--- config.mk ---
export PLATFORM = ihp-sg13g2
export DESIGN_NAME = dff_bank_rr_arbiter
export DESIGN_NICKNAME = d
export VERILOG_FILES = /design/src/rtl/dff_bank_rr_arbiter.sv
export SDC_FILE = /design/constraint.sdc
export NUM_CORES = 1
export LEC_CHECK = 0
export BUFFER_PORTS_ARGS = -buffer_cell sg13g2_buf_2
export CAP_MARGIN = 15
export CORE_UTILIZATION = 54
export DETAILED_ROUTE_END_ITERATION = 6
export GPL_TIMING_DRIVEN = 0
export PLACE_DENSITY = 0.95
export SETUP_SLACK_MARGIN = 0.2
export SYNTH_ARGS = -nofsm -noshare
export SYNTH_HDL_FRONTEND = slang
export SYNTH_SLANG_ARGS = --single-unit
--- constraint.sdc ---
create_clock -name clk -period 1.8 [get_ports clk]
set_input_delay 0.36 -clock clk [delete_from_list [all_inputs] [get_ports clk]]
set_output_delay 0.36 -clock clk [all_outputs]
set_load 0.03 [all_outputs]
--- src/rtl/dff_bank_rr_arbiter.sv ---
// dff_bank_rr_arbiter: round-robin arbiter owning a shared WIDTH-bit register, bounded tenures with a release cycle
// Optional grant_count output enabled by DFF_ARB_GRANT_COUNT_EN.
module dff_bank_rr_arbiter #(
  parameter int N_REQ = 4,
  parameter int WIDTH = 8,
  parameter int HOLD_MAX = 4
) (
  input  logic                   clk,
  input  logic                   rst_n,
  input  logic [N_REQ-1:0]       req,
  input  logic [N_REQ*WIDTH-1:0] wr_data,
  output logic [N_REQ-1:0]       grant,
  output logic [2:0]             owner,
  output logic                   busy,
  output logic [WIDTH-1:0]       q,
  output logic                   q_wr
`ifdef DFF_ARB_GRANT_COUNT_EN
  ,
  output logic [15:0]            grant_count
`endif
);
  typedef enum logic [1:0] {IDLE, GRANT, RELEASE} state_t;
  state_t state, state_nx;
  logic [2:0] rr_ptr, win, hi, lo;
  logic [3:0] hold_cnt;
  logic found, hfound, own_req;
  logic [WIDTH-1:0] own_data;
  assign busy = state == GRANT;
  // Lowest requester at or above rr_ptr wins; otherwise wrap to the lowest overall.
  always_comb begin
    hi = '0;
    lo = '0;
    hfound = 1'b0;
    found = 1'b0;
    own_req = 1'b0;
    own_data = '0;
    grant = '0;
    for (int i = N_REQ - 1; i >= 0; i--) begin
      if (req[i] && 3'(i) >= rr_ptr) begin
        hi = 3'(i);
        hfound = 1'b1;
      end
      if (req[i]) begin
        lo = 3'(i);
        found = 1'b1;
      end
      if (owner == 3'(i)) begin
        own_req = req[i];
        own_data = wr_data[i*WIDTH +: WIDTH];
      end
      grant[i] = busy && owner == 3'(i);
    end
    win = hfound ? hi : lo;
    state_nx = state == IDLE ? (found ? GRANT : IDLE) :
               state == GRANT ? ((!own_req || hold_cnt == 4'(HOLD_MAX)) ? RELEASE : GRANT) : IDLE;
  end
  always_ff @(posedge clk) begin
    if (rst_n) begin
      state <= IDLE;
      rr_ptr <= '0;
      hold_cnt <= '0;
      owner <= '0;
      q <= '0;
      q_wr <= 1'b0;
    end else begin
      state <= state_nx;
      q_wr <= busy && own_req;
      if (busy && own_req) q <= own_data;
      if (state == IDLE && found) begin
        owner <= win;
        hold_cnt <= 4'd1;
      end
      if (busy && state_nx == GRANT) hold_cnt <= hold_cnt + 4'd1;
      if (state == RELEASE) rr_ptr <= owner == 3'(N_REQ - 1) ? 3'd0 : owner + 3'd1;
    end
  end
`ifdef DFF_ARB_GRANT_COUNT_EN
  always_ff @(posedge clk) begin
    if (rst_n) grant_count <= '0;
    else if (state == IDLE && found && grant_count != 16'hFFFF) grant_count <= grant_count + 16'd1;
  end
`endif
endmodule

==> results of run 1 <==
==> how the worst max path moves through the flow <==
stage / to / slack [ps] / cells past startpoint
2_1_floorplan: grant[1] / 420 / 4
3_3_place_gp: grant[1] / 550 / 5
3_5_place_dp: grant[1] / 390 / 6
4_1_cts: grant[1] / 240 / 6
5_1_grt: grant[1] / 190 / 6
6_report: grant[1] / 290 / 6
==> kinds of logic (layout without fill, tap and decap cells) <==
group / count (synthesis) / in the layout / share of synthesized area
simple gates: 56 / 56 / 0.222
compound gates: 24 / 24 / 0.105
flops: 19 / 19 / 0.419
buf+inv: 14 / 79 / 0.0785
mux: 10 / 10 / 0.163
other cells: 2 / 20 / 0.00654
xor+xnor: 1 / 1 / 0.00654
==> per-layer routing <==
metal	track usage	up-vias	wire length (µm)
Metal4	0.00254	0	244
Metal1	-	610	-
Metal5	0	-	0
Metal2	0.229	546	2950
Metal3	0.112	44	2240
==> where the power goes <==
group / internal, mW / switching, mW / total (mW)
combinational: 0.113 / 0.113 / 0.226
clock: 0.0569 / 0.0929 / 0.150
sequential: 0.602 / 0.0116 / 0.614
total: 0.772 / 0.217 / 0.990
==> critical path, delay by kind of cell (launching register included) <==
kind / cells / cell delay (ps)
buf+inv: 5 / 630
simple gates: 1 / 130
flops: 1 / 190
==> sequential cells by signal, summed over array words and instances, names as in the netlist <==
register and flops:
state 2, q 8, hold_cnt 4, owner 2, q_wr 1, rr_ptr 2
==> per-stage QoR <==
stage                     hold WS [ps]  instance area (µm²)  std cells  setup slack (ps)
final                              309                 2930        209               289
after global routing               325                 2930        209               192
after CTS                          307                 2930        209               239
after detailed placement           292                 2870        203               386
after global placement             286                 2830        197               552
after floorplan                    293                 2350        144               423
==> layout make-up <==
| cell class | count | area (µm²) |
|---|---|---|
| multi-input combinational | 91 | 1100 |
| sequential | 19 | 931 |
| fill | 178 | 927 |
| timing repair buffer | 59 | 533 |
| buffer | 10 | 152 |
| tie | 20 | 145 |
| clock buffer | 5 | 45.4 |
| inverter | 4 | 21.8 |
| clock inverter | 1 | 5.44 |
==> cell usage after synthesis <==
library cell and instances:
nor2b_1 1, nor2_2 2, nand3_1 1, nor4_1 2, buf_16 1, nor3_1 4, xnor2_1 1, inv_1 4
nor2b_2 1, o21ai_1 3, or4_1 1, nand3b_1 2, or2_1 1, tielo 1, buf_8 2, and3_1 3
nand2_1 21, tiehi 1, buf_2 1, nand2b_1 5, or3_1 1, buf_4 1, a21oi_2 1, mux4_1 9
dfrbpq_1 19, nor2_1 9, a21o_1 1, buf_1 5, mux2_1 1, a21oi_1 18, a221oi_1 1, and2_1 2
==> timing repair <==
| item | 4_1_cts | 5_1_grt |
|---|---|---|
| pin swaps | 0 | 0 |
| endpoints found under the setup margin | 1 | 3 |
| gates resized for setup | 1 | 2 |
==> results.md, run 1 <==
- Hold EP: q[4]
- Num rows: 16
- Pleak: between 70 and 80 nW
- Clock skew: ~4.3 ps
- Number of DRC markers in iteration 0: 87
- Max FO, Critical Path: 8
- CTS root buffer: buf_2
- Worst R2R Start: owner[1]
- DR pass1 iterations: 4
- Core area: approximately 3900 µm²
- DIE WIDTH: 99.1 µm
- Initial Util: 0.575
- TNS Setup: 0 ps
- Clock Sinks: 19
- Slowest stage delay, CP: 190 ps
- Port Buffers: 53
- Synthesized area: roughly 2200 µm²
- Worst Hold Class: reg -> reg
- Count of cell types in the netlist: 32
- Area grow syn2layout: 32.2%
- Critical Path End Type: output port
- TritonCTS buffer count: 5
- Dpl hpwl: about 4600 µm
- Status: finished clean
- Most frequent cells in the layout: buf_2 (60), nand2_1 (21), dfrbpq_1 (19), tiehi (19), a21oi_1 (18)
- Relative slew slack: 0.842
- Register area share after synthesis: 0.419
- Synth area leaders: dfrbpq_1 (42%), mux4_1 (15%), a21oi_1 (7.4%)
- Final hold violations: 0
- CTS HTree Levels: 2
- Worst path arrival time: about 1200 ps
- CTS tree: built
- Commonest non-fill, non-tap cell in the layout: buf_2
- Ys Warns: 1
- Hold buffers post-CTS: 0
- Crit Path Category: reg -> out
- Worst reg-to-reg path cell count: 8
- Total power: ~990 µW
- Worst setup startpoint: owner[0]
- Achievable Freq: about 0.66 GHz
- Layout Nets: around 250
- First-pass GRT wire length: between 8000 and 9000 µm
- DR DRC count: 0
- Number of diodes: 0
- Slew @ Worst Pin: approximately 400 ps
- RSZ-0062 raised after global routing: yes
- CP required: about 1400 ps
- Vias in the first global route: approximately 1200
- Worst-path clk slew: about 60 ps
- Minimum clock period: between 1500 and 2000 ps
- CTS max path bufs: 2
- Mapped Cells: 126
- Drt wl/cell: between 20 and 30 µm
- Most used cell, CP: buf_2
- Worst Hold Launch: q[4]
- Gr usage total: 0.0819
- Max-fanout violation count: 0
- Total grt overflow: 0
- Post-synth top area share: 0.419
- Max Cap Viol: 0
- Worst R2R Setup Slack: 520 ps
- CP cell instances: buf_2 -> buf_1 -> buf_4 -> inv_1 -> nor3_1 -> buf_2
- Tcrit/Tclk final: 0.840
- R2R Path End: hold_cnt[1]
- Yosys top cell by area: dfrbpq_1
- Clk Latency, worst-skew pair: between 150 and 200 ps
- Post-layout util: 0.760
- Share of layout cells above drive strength 1: 0.330
- Power Dens Cells: between 300 and 400 nW/µm²
- Via/cell ratio: 5.74
- Synth Register Bits: 19
- Synth Area per Inst: 17.6 µm²
- Detailed Route WL: around 5400 µm
- Postcts setup bufs: 0
- Ports: 55
- Die Y: 99.1 µm
- CP max stage cell: dfrbpq_1
- Max VDD drop: 1.81 mV
- Final setup violation count: 0
- Hold Crit Depth: 2
- Tapcells: 0
- Detail Route Antenna Nets: 0
- Final RePlAce weighted congestion: slightly above 0.5
- Via count: 1200
- CP Launch Type: register
- Largest net degree at the start of global routing: 9
- Die area: around 9800 µm²
- Final slew viol count: 0
- Initial antenna violation count: 0
No activity file was read; power rests on OpenSTA's default activity.
==> inputs of run 2 (changes only) <==
--- a/config.mk
+++ b/config.mk
@@ -5,12 +5,13 @@
 export SDC_FILE = /design/constraint.sdc
 export NUM_CORES = 1
 export LEC_CHECK = 0
+export ABC_AREA = 1
 export BUFFER_PORTS_ARGS = -buffer_cell sg13g2_buf_2
 export CAP_MARGIN = 15
-export CORE_UTILIZATION = 54
+export CORE_UTILIZATION = 45
 export DETAILED_ROUTE_END_ITERATION = 6
 export GPL_TIMING_DRIVEN = 0
-export PLACE_DENSITY = 0.95
+export PLACE_DENSITY = 0.9
 export SETUP_SLACK_MARGIN = 0.2
 export SYNTH_ARGS = -nofsm -noshare
 export SYNTH_HDL_FRONTEND = slang
==> constraint.sdc (replaced) <==
create_clock -name clk -period 1.32 [get_ports clk]
set_input_delay 0.264 -clock clk [delete_from_list [all_inputs] [get_ports clk]]
set_output_delay 0.264 -clock clk [all_outputs]
set_load 0.03 [all_outputs]
==> run 2 against run 1 <==
Compared with the run above: core utilization decreased by 7.2 points; clock power increased by 40%; area after synthesis decreased by 1.2%; cell count increased by 26%; via count increased by 21%; worst setup slack got worse by 160 ps; combinational power increased to 2.6 times the previous value; critical path type is now reg -> reg; largest cell class unchanged; highest routed layer is now Metal5.
==> results.md, run 2 <==
- Status: finished clean (unchanged)
- CP cell instances: buf_16 -> buf_8 -> nor3_2 -> nor2_2 -> a21oi_2 -> buf_8 -> buf_16 -> o21ai_1 -> a21oi_1 (was buf_2 -> buf_1 -> buf_4 -> inv_1 -> nor3_1 -> buf_2)
- Initial Util: 0.466 (was 0.575)
- CP max stage cell: dfrbpq_2 (was dfrbpq_1)
- Synth cell count leaders: inv_1 (22), o21ai_1 (20), dfrbpq_1 (19) (was nand2_1 (21), dfrbpq_1 (19), a21oi_1 (18))
- Prevailing post-synth register cell: dfrbpq_1 (unchanged)
- Biggest register: q (unchanged)
- Die Y: 105 µm (was 99.1 µm)
- Hold EP: q_wr (was q[4])
- Inst Count DP: 232 (was 203)
- Worst Hold Launch: rst_n (was q[4])
- Fillers: 239 (was 178)
- Count of cell types in the netlist: 26 (was 32)
- Clock skew: 7.47 ps (was 4.25 ps)
- Area grow syn2layout: 47.7% (was 32.2%)
- Via count: 1453 (was 1200)
- Final hold violations: 0 (unchanged)
- Gr usage total: 0.0730 (was 0.0819)
- Max VDD drop: 5.83 mV (was 1.81 mV)
- Max FO, Critical Path: 7 (was 8)
- Tcrit/Tclk final: 0.899
- Worst R2R Setup Slack: 130 ps (was 520 ps)
- TritonCTS buffer count: 5 (unchanged)
- Largest register FFs: 8 (unchanged)
- Worst reg-to-reg path cell count: 9 (was 8)
- Slowest stage delay, CP: 220 ps (was 190 ps)
- Layout Nets: 303 (was 248)
- Commonest non-fill, non-tap cell in the layout: buf_2 (unchanged)
- CP required: 1390 ps (was 1440 ps)
- Total power: 1.69 mW (was 990 µW)
- Slew @ Worst Pin: 399 ps (was 396 ps)
- Most common cell in the netlist: inv_1 (was nand2_1)
- Number of diodes: 0 (unchanged)
- DR DRC count: 0 (unchanged)
- Drt wl/cell: 23.2 µm (was 26.0 µm)
- Initial antenna violation count: 0 (unchanged)
- Register area share after synthesis: 0.425 (was 0.419)
- Dpl hpwl: 4260 µm (was 4560 µm)
- Post-layout util: 0.688 (was 0.760)
- DIE WIDTH: 105 µm (was 99.1 µm)
- RSZ-0062 raised after global routing: yes (unchanged)
- Pleak: 115 nW (was 75.8 nW)
- Tapcells: 0 (unchanged)
- Yosys top cell by area: dfrbpq_1 (unchanged)
- Critical Path End Type: register (was output port)
- Most frequent cells in the layout: buf_2 (58), buf_1 (24), inv_1 (20), o21ai_1 (20), tiehi (19) (was buf_2 (60), nand2_1 (21), dfrbpq_1 (19), tiehi (19), a21oi_1 (18))
- Synth Register Bits: 19 (unchanged)
- Hold Crit Depth: 2 (unchanged)
- Ys Warns: 1 (unchanged)
- Synthesized area: 2190 µm² (was 2220 µm²)
- Ports: 55 (unchanged)
- Detailed Route WL: 6110 µm (was 5430 µm)
- Power Dens Cells: 521 nW/µm² (was 337 nW/µm²)
- Relative slew slack: 0.841 (was 0.842)
- Post-synth top area share: 0.425 (was 0.419)
- Clock Sinks: 19 (unchanged)
- Port Buffers: 53 (unchanged)
- DR pass1 iterations: 4 (unchanged)
- Die area: 11000 µm² (was 9820 µm²)
- Total grt overflow: 0 (unchanged)
- Core area: 4700 µm² (was 3860 µm²)
- Vias in the first global route: 1282 (was 1175)
- Final RePlAce weighted congestion: 0.468 (was 0.516)
- Worst Hold Class: in -> reg (was reg -> reg)
- Clk Latency, worst-skew pair: 200 ps (was 190 ps)
- Mapped Cells: 158 (was 126)
- Final slew viol count: 0 (unchanged)
- CTS max path bufs: 2 (unchanged)
- Largest net degree at the start of global routing: 9 (unchanged)
- Max Cap Viol: 0 (unchanged)
- Achievable Freq: roughly 0.84 GHz
- CTS HTree Levels: 2 (unchanged)
- Synth area leaders: dfrbpq_1 (42%), o21ai_1 (8.3%), a21oi_1 (7.5%) (was dfrbpq_1 (42%), mux4_1 (15%), a21oi_1 (7.4%))
- Worst path arrival time: 1250 ps (was 1150 ps)
- Via/cell ratio: 5.50 (was 5.74)
- TNS Setup: 0 ps (unchanged)
- Fin cells: 264 (was 209)
- Num rows: 18 (was 16)
- CTS tree: built (unchanged)
- Hold buffers post-CTS: 0 (unchanged)
- Max-fanout violation count: 0 (unchanged)
- Synth Area per Inst: 13.9 µm² (was 17.6 µm²)
- Final setup violation count: 0 (unchanged)
- Crit Path Category: reg -> reg (was reg -> out)
- Regs by FF count: q x8, hold_cnt x4 (unchanged)
- CP Launch Type: register (unchanged)
- Detail Route Antenna Nets: 0 (unchanged)
- Worst R2R Start: owner[0] (was owner[1])
- Minimum clock period: around 1200 ps
- First-pass GRT wire length: 8550 µm (was 8230 µm)
- Share of layout cells above drive strength 1: 0.352 (was 0.330)
- CTS root buffer: buf_2 (unchanged)
- R2R Path End: q[5] (was hold_cnt[1])
- Number of DRC markers in iteration 0: 154 (was 87)
- Worst-path clk slew: 70 ps (was 60 ps)
[run 2: cell count changes after synthesis, sizes merged, moves of 4 or more]
cell | previous run | this run
inv | 4 | 24
a22oi | 0 | 6
a221oi | 1 | 5
nor2 | 11 | 18
buf | 10 | 4
nand2b | 5 | 1
mux4 | 9 | 0
o21ai | 3 | 20
nand3 | 1 | 8
[run 2: worst max-delay path: cells and delay by family (launching register included)]
family,cells,cell delay [ps]
flip-flops,1,220
AO/OA/AOI/OAI,3,310
AND/OR/NAND/NOR,2,190
buffers and inverters,4,340
[run 2: kinds of logic after synthesis]
kind of cell | synth area share
xor gates and xnor gates | 0.00662
buffers and inverters | 0.108
DFF | 0.425
other | 0.00662
AOI/OAI and AO/OA | 0.227
and+or+nand+nor | 0.228
[run 2: report_power, final]
part	internal, mW	switching [mW]
sequential	0.863	0.0321
combinational	0.263	0.317
clock	0.0778	0.132
[run 2: worst max-delay path by stage]
stage	start	end	slack (ps)	cells past startpoint
2_1_floorplan	owner[0]	q[5]	210	8
5_1_grt	owner[0]	q[6]	80	9
4_1_cts	owner[0]	q[6]	180	9
3_5_place_dp	owner[1]	q[6]	-60	8
6_report	owner[0]	q[5]	130	9
3_3_place_gp	req[0]	hold_cnt[2]	140	8
[run 2: repair_timing]
action                     CTS  global route
setup buffers                9            17
pin swaps                    3             9
setup endpoints to repair   16            17
resized for setup           14            18
[run 2: metrics by stage]
step	hold WS, ps	cell area (µm²)	setup WS [ps]
finish	222	3240	133
global route	208	3240	81.9
detailed placement	317	2830	-58.2
global placement	305	2800	138
floorplan	285	2320	210
CTS	220	3000	180
[run 2: routing by layer]
| metal | vias up | global-route usage | wire, µm | share of wire |
|---|---|---|---|---|
| Metal2 | 627 | 0.209 | 3430 | 0.56 |
| Metal3 | 80 | 0.0979 | 2170 | 0.35 |
| Metal4 | 4 | 0 | 496 | 0.081 |
| Metal5 | - | 0 | 21 | 0.0034 |
| Metal1 | 742 | - | - | - |
[run 2: layout make-up]
type | count | area (µm²) | share of cell area
Buffer | 4 | 90.7 | 0.0280
Clock buffer | 5 | 45.4 | 0.0140
Clock inverter | 1 | 5.44 | 0.00168
Inverter | 24 | 161 | 0.0499
Multi-Input combinational cell | 109 | 1040 | 0.322
Sequential cell | 19 | 936 | 0.289
Tie cell | 20 | 145 | 0.0448
Timing Repair Buffer | 82 | 811 | 0.251
==> inputs of run 3 (changes only) <==
--- a/config.mk
+++ b/config.mk
@@ -11,8 +11,11 @@
 export CORE_UTILIZATION = 45
 export DETAILED_ROUTE_END_ITERATION = 6
 export GPL_TIMING_DRIVEN = 0
+export MAX_ROUTING_LAYER = Metal4
 export PLACE_DENSITY = 0.9
+export REMOVE_ABC_BUFFERS = 1
 export SETUP_SLACK_MARGIN = 0.2
 export SYNTH_ARGS = -nofsm -noshare
 export SYNTH_HDL_FRONTEND = slang
 export SYNTH_SLANG_ARGS = --single-unit
+export TNS_END_PERCENT = 100
==> run 3 against run 2 <==
Compared with the run above: flip-flop and latch count unchanged; register-to-register slack got worse by 20 ps; via count increased by 2.9%; global-route usage increased by 2.5 points; largest cell class unchanged; non-clock buffer count increased by 4; combinational power increased by 3%; power increased by 0.39%; core utilization about the same; cell count increased by 1.5%; design area about the same; die area unchanged; fmax decreased by 1.5%.
==> results.md, run 3 (same netlist as run 2, synthesis figures left out) <==
- Status: finished clean (unchanged)
- Drt wl/cell: 23.9 µm (was 23.2 µm)
- Vias in the first global route: 1262 (was 1282)
- DR pass1 iterations: 4 (unchanged)
- CP Launch Type: register (unchanged)
- Dpl hpwl: 4140 µm (was 4260 µm)
- Max FO, Critical Path: 5 (was 7)
- CTS max path bufs: 2 (unchanged)
- TNS Setup: 0 ps (unchanged)
- Regs by FF count: q x8, hold_cnt x4 (unchanged)
- Most frequent cells in the layout: buf_2 (60), buf_1 (26), inv_1 (21), o21ai_1 (20), tiehi (19) (was buf_2 (58), buf_1 (24), inv_1 (20), o21ai_1 (20), tiehi (19))
- Metal3 wire len: 2400 µm (was 2170 µm)
- CTS tree: built (unchanged)
- Worst-path clk slew: 60 ps (was 70 ps)
- Comb power frac: 0.355 (was 0.344)
- Clock skew: 4.99 ps (was 7.47 ps)
- Metal4 wire length: 713 µm (was 496 µm)
- Clock Sinks: 19 (unchanged)
- DR DRC count: 0 (unchanged)
- Biggest register: q (unchanged)
- Most used cell, CP: buf_2
- Detail Route Antenna Nets: 0 (unchanged)
- Gr usage total: 0.0977 (was 0.0730)
- Worst R2R Setup Slack: 110 ps (was 130 ps)
- Hold Crit Depth: 2 (unchanged)
- Final slew viol count: 0 (unchanged)
- CP required: 1390 ps (about the same)
- Commonest non-fill, non-tap cell in the layout: buf_2 (unchanged)
- RSZ-0062 raised after global routing: yes (unchanged)
- Largest net degree at the start of global routing: 9 (unchanged)
- Number of DRC markers in iteration 0: 131 (was 154)
- Area grow syn2layout: 47.8% (was 47.7%)
- TritonCTS buffer count: 5 (unchanged)
- Total power: 1.69 mW (about the same)
- Ports: 55 (unchanged)
- Sw frac: 0.287 (was 0.286)
- Total grt overflow: 0 (unchanged)
- Share of layout cells above drive strength 1: 0.366 (was 0.352)
- Pleak: 117 nW (was 115 nW)
- Clk pwr share: 0.118 (was 0.125)
- Final RePlAce weighted congestion: 0.564 (was 0.468)
- CP cell instances: nor2_2 -> buf_1 -> buf_1 -> buf_2 -> buf_2 -> buf_2 -> buf_2 -> buf_1 -> a22oi_1 -> nand3_1 -> nor2b_2 (was buf_16 -> buf_8 -> nor3_2 -> nor2_2 -> a21oi_2 -> buf_8 -> buf_16 -> o21ai_1 -> a21oi_1)
- Critical Path End Type: register (unchanged)
- Worst Hold Class: in -> reg (unchanged)
- CTS root buffer: buf_2 (unchanged)
- Fillers: 221 (was 239)
- Port Buffers: 53 (unchanged)
- Slew @ Worst Pin: 277 ps (was 399 ps)
- Minimum clock period: 1210 ps (was 1190 ps)
- Number of diodes: 0 (unchanged)
- Layout Nets: 307 (was 303)
- Initial Util: 0.466 (unchanged)
- Achievable Freq: 0.830 GHz (was 0.843 GHz)
- Tcrit/Tclk final: 0.913 (was 0.899)
- Via/cell ratio: 5.58 (was 5.50)
- R2R Path End: q[0] (was q[5])
- Slowest stage delay, CP: 220 ps (about the same)
- Initial antenna violation count: 0 (unchanged)
- Max-fanout violation count: 0 (unchanged)
- Detailed Route WL: 6400 µm (was 6110 µm)
- Max Cap Viol: 0 (unchanged)
- Hold EP: state[0] (was q_wr)
- Die Y: 105 µm (unchanged)
- Largest register FFs: 8 (unchanged)
- Core area: 4700 µm² (unchanged)
- Worst reg-to-reg path cell count: 11 (was 9)
- Final hold violations: 0 (unchanged)
- Num rows: 18 (unchanged)
- CTS HTree Levels: 2 (unchanged)
- Final setup violation count: 0 (unchanged)
- Hold buffers post-CTS: 0 (unchanged)
- Power Dens Cells: 522 nW/µm² (was 521 nW/µm²)
- Via count: 1495 (was 1453)
- Clk Latency, worst-skew pair: 190 ps (was 200 ps)
- Worst R2R Start: owner[1] (was owner[0])
- WL Metal2: 3290 µm (was 3430 µm)
- Reg power frac: 0.527 (was 0.531)
- First-pass GRT wire length: 8250 µm (was 8550 µm)
- Int Pwr: 1.21 mW (was 1.20 mW)
- Max VDD drop: 2.82 mV (was 5.83 mV)
- Worst Hold Launch: rst_n (unchanged)
- Relative slew slack: 0.890 (was 0.841)
- Switch Pwr: 486 µW (was 482 µW)
- Tapcells: 0 (unchanged)
- CP max stage cell: dfrbpq_2 (unchanged)
- DIE WIDTH: 105 µm (unchanged)
- Worst path arrival time: 1270 ps (was 1250 ps)
- Crit Path Category: reg -> reg (unchanged)
- Die area: 11000 µm² (unchanged)
## run 3: changes by cell type in the layout (fill, tap and decap cells not counted), sizes merged
cell	before	now
buf	91	95
## run 3: metrics by stage
stage	worst slack, ps	cell area (µm²)	hold slack [ps]	utilization	std cells
5_1_grt	42.9	3240	232	0.689	268
6_report	115	3240	238	0.689	268
3_5_place_dp	-194	2760	319	0.586	231
4_1_cts	196	2960	220	0.630	250
3_3_place_gp	61.0	2710	307	0.577	225
2_1_floorplan	147	2230	285	-	172
## run 3: layer usage
layer / vias up / part of all wire / global-route usage
Metal5: - / 0 / -
Metal4: 0 / 0.11 / 0.00628
Metal3: 100 / 0.38 / 0.0922
Metal2: 649 / 0.51 / 0.197
Metal1: 746 / - / -
## run 3: worst max-delay path by stage
stage          slack [ps]     endpoint     start
2_1_floorplan         150  hold_cnt[1]  owner[0]
3_3_place_gp           60         q[2]  owner[0]
3_5_place_dp         -190         q[0]  owner[0]
4_1_cts               200         q[0]  owner[1]
5_1_grt                40         q[0]  owner[1]
6_report              110         q[0]  owner[1]
## run 3: cell type report
cell class / count / area (µm²) / share of cell area
Clock inverter: 1 / 5.44 / 0.00168
Multi-Input combinational cell: 109 / 1050 / 0.325
Timing Repair Buffer: 90 / 904 / 0.279
Sequential cell: 19 / 936 / 0.289
Clock buffer: 5 / 45.4 / 0.0140
Inverter: 24 / 149 / 0.0459
Tie cell: 20 / 145 / 0.0448
## run 3: power by group through the flow
stage	combinational, mW	sequential (mW)	clock (mW)
after floorplan	0.205	0.947	0
after global placement	0.373	0.908	0
after detailed placement	0.404	0.900	0
after CTS	0.472	0.888	0.203
after global routing	0.647	0.895	0.227
final	0.601	0.891	0.200
## run 3: critical path, delay by kind of cell, from the launching register on
kind | cells | cell delay [ps]
flops | 1 | 220
simple gates | 3 | 260
buf+inv | 7 | 560
compound gates | 1 | 60
## run 3: what timing repair did
action                     4_1_cts  5_1_grt
hold endpoints to repair         0        0
setup endpoints to repair       17       16
gates resized for setup         14       25
setup buffers                   13       18
pin swaps                        2       12
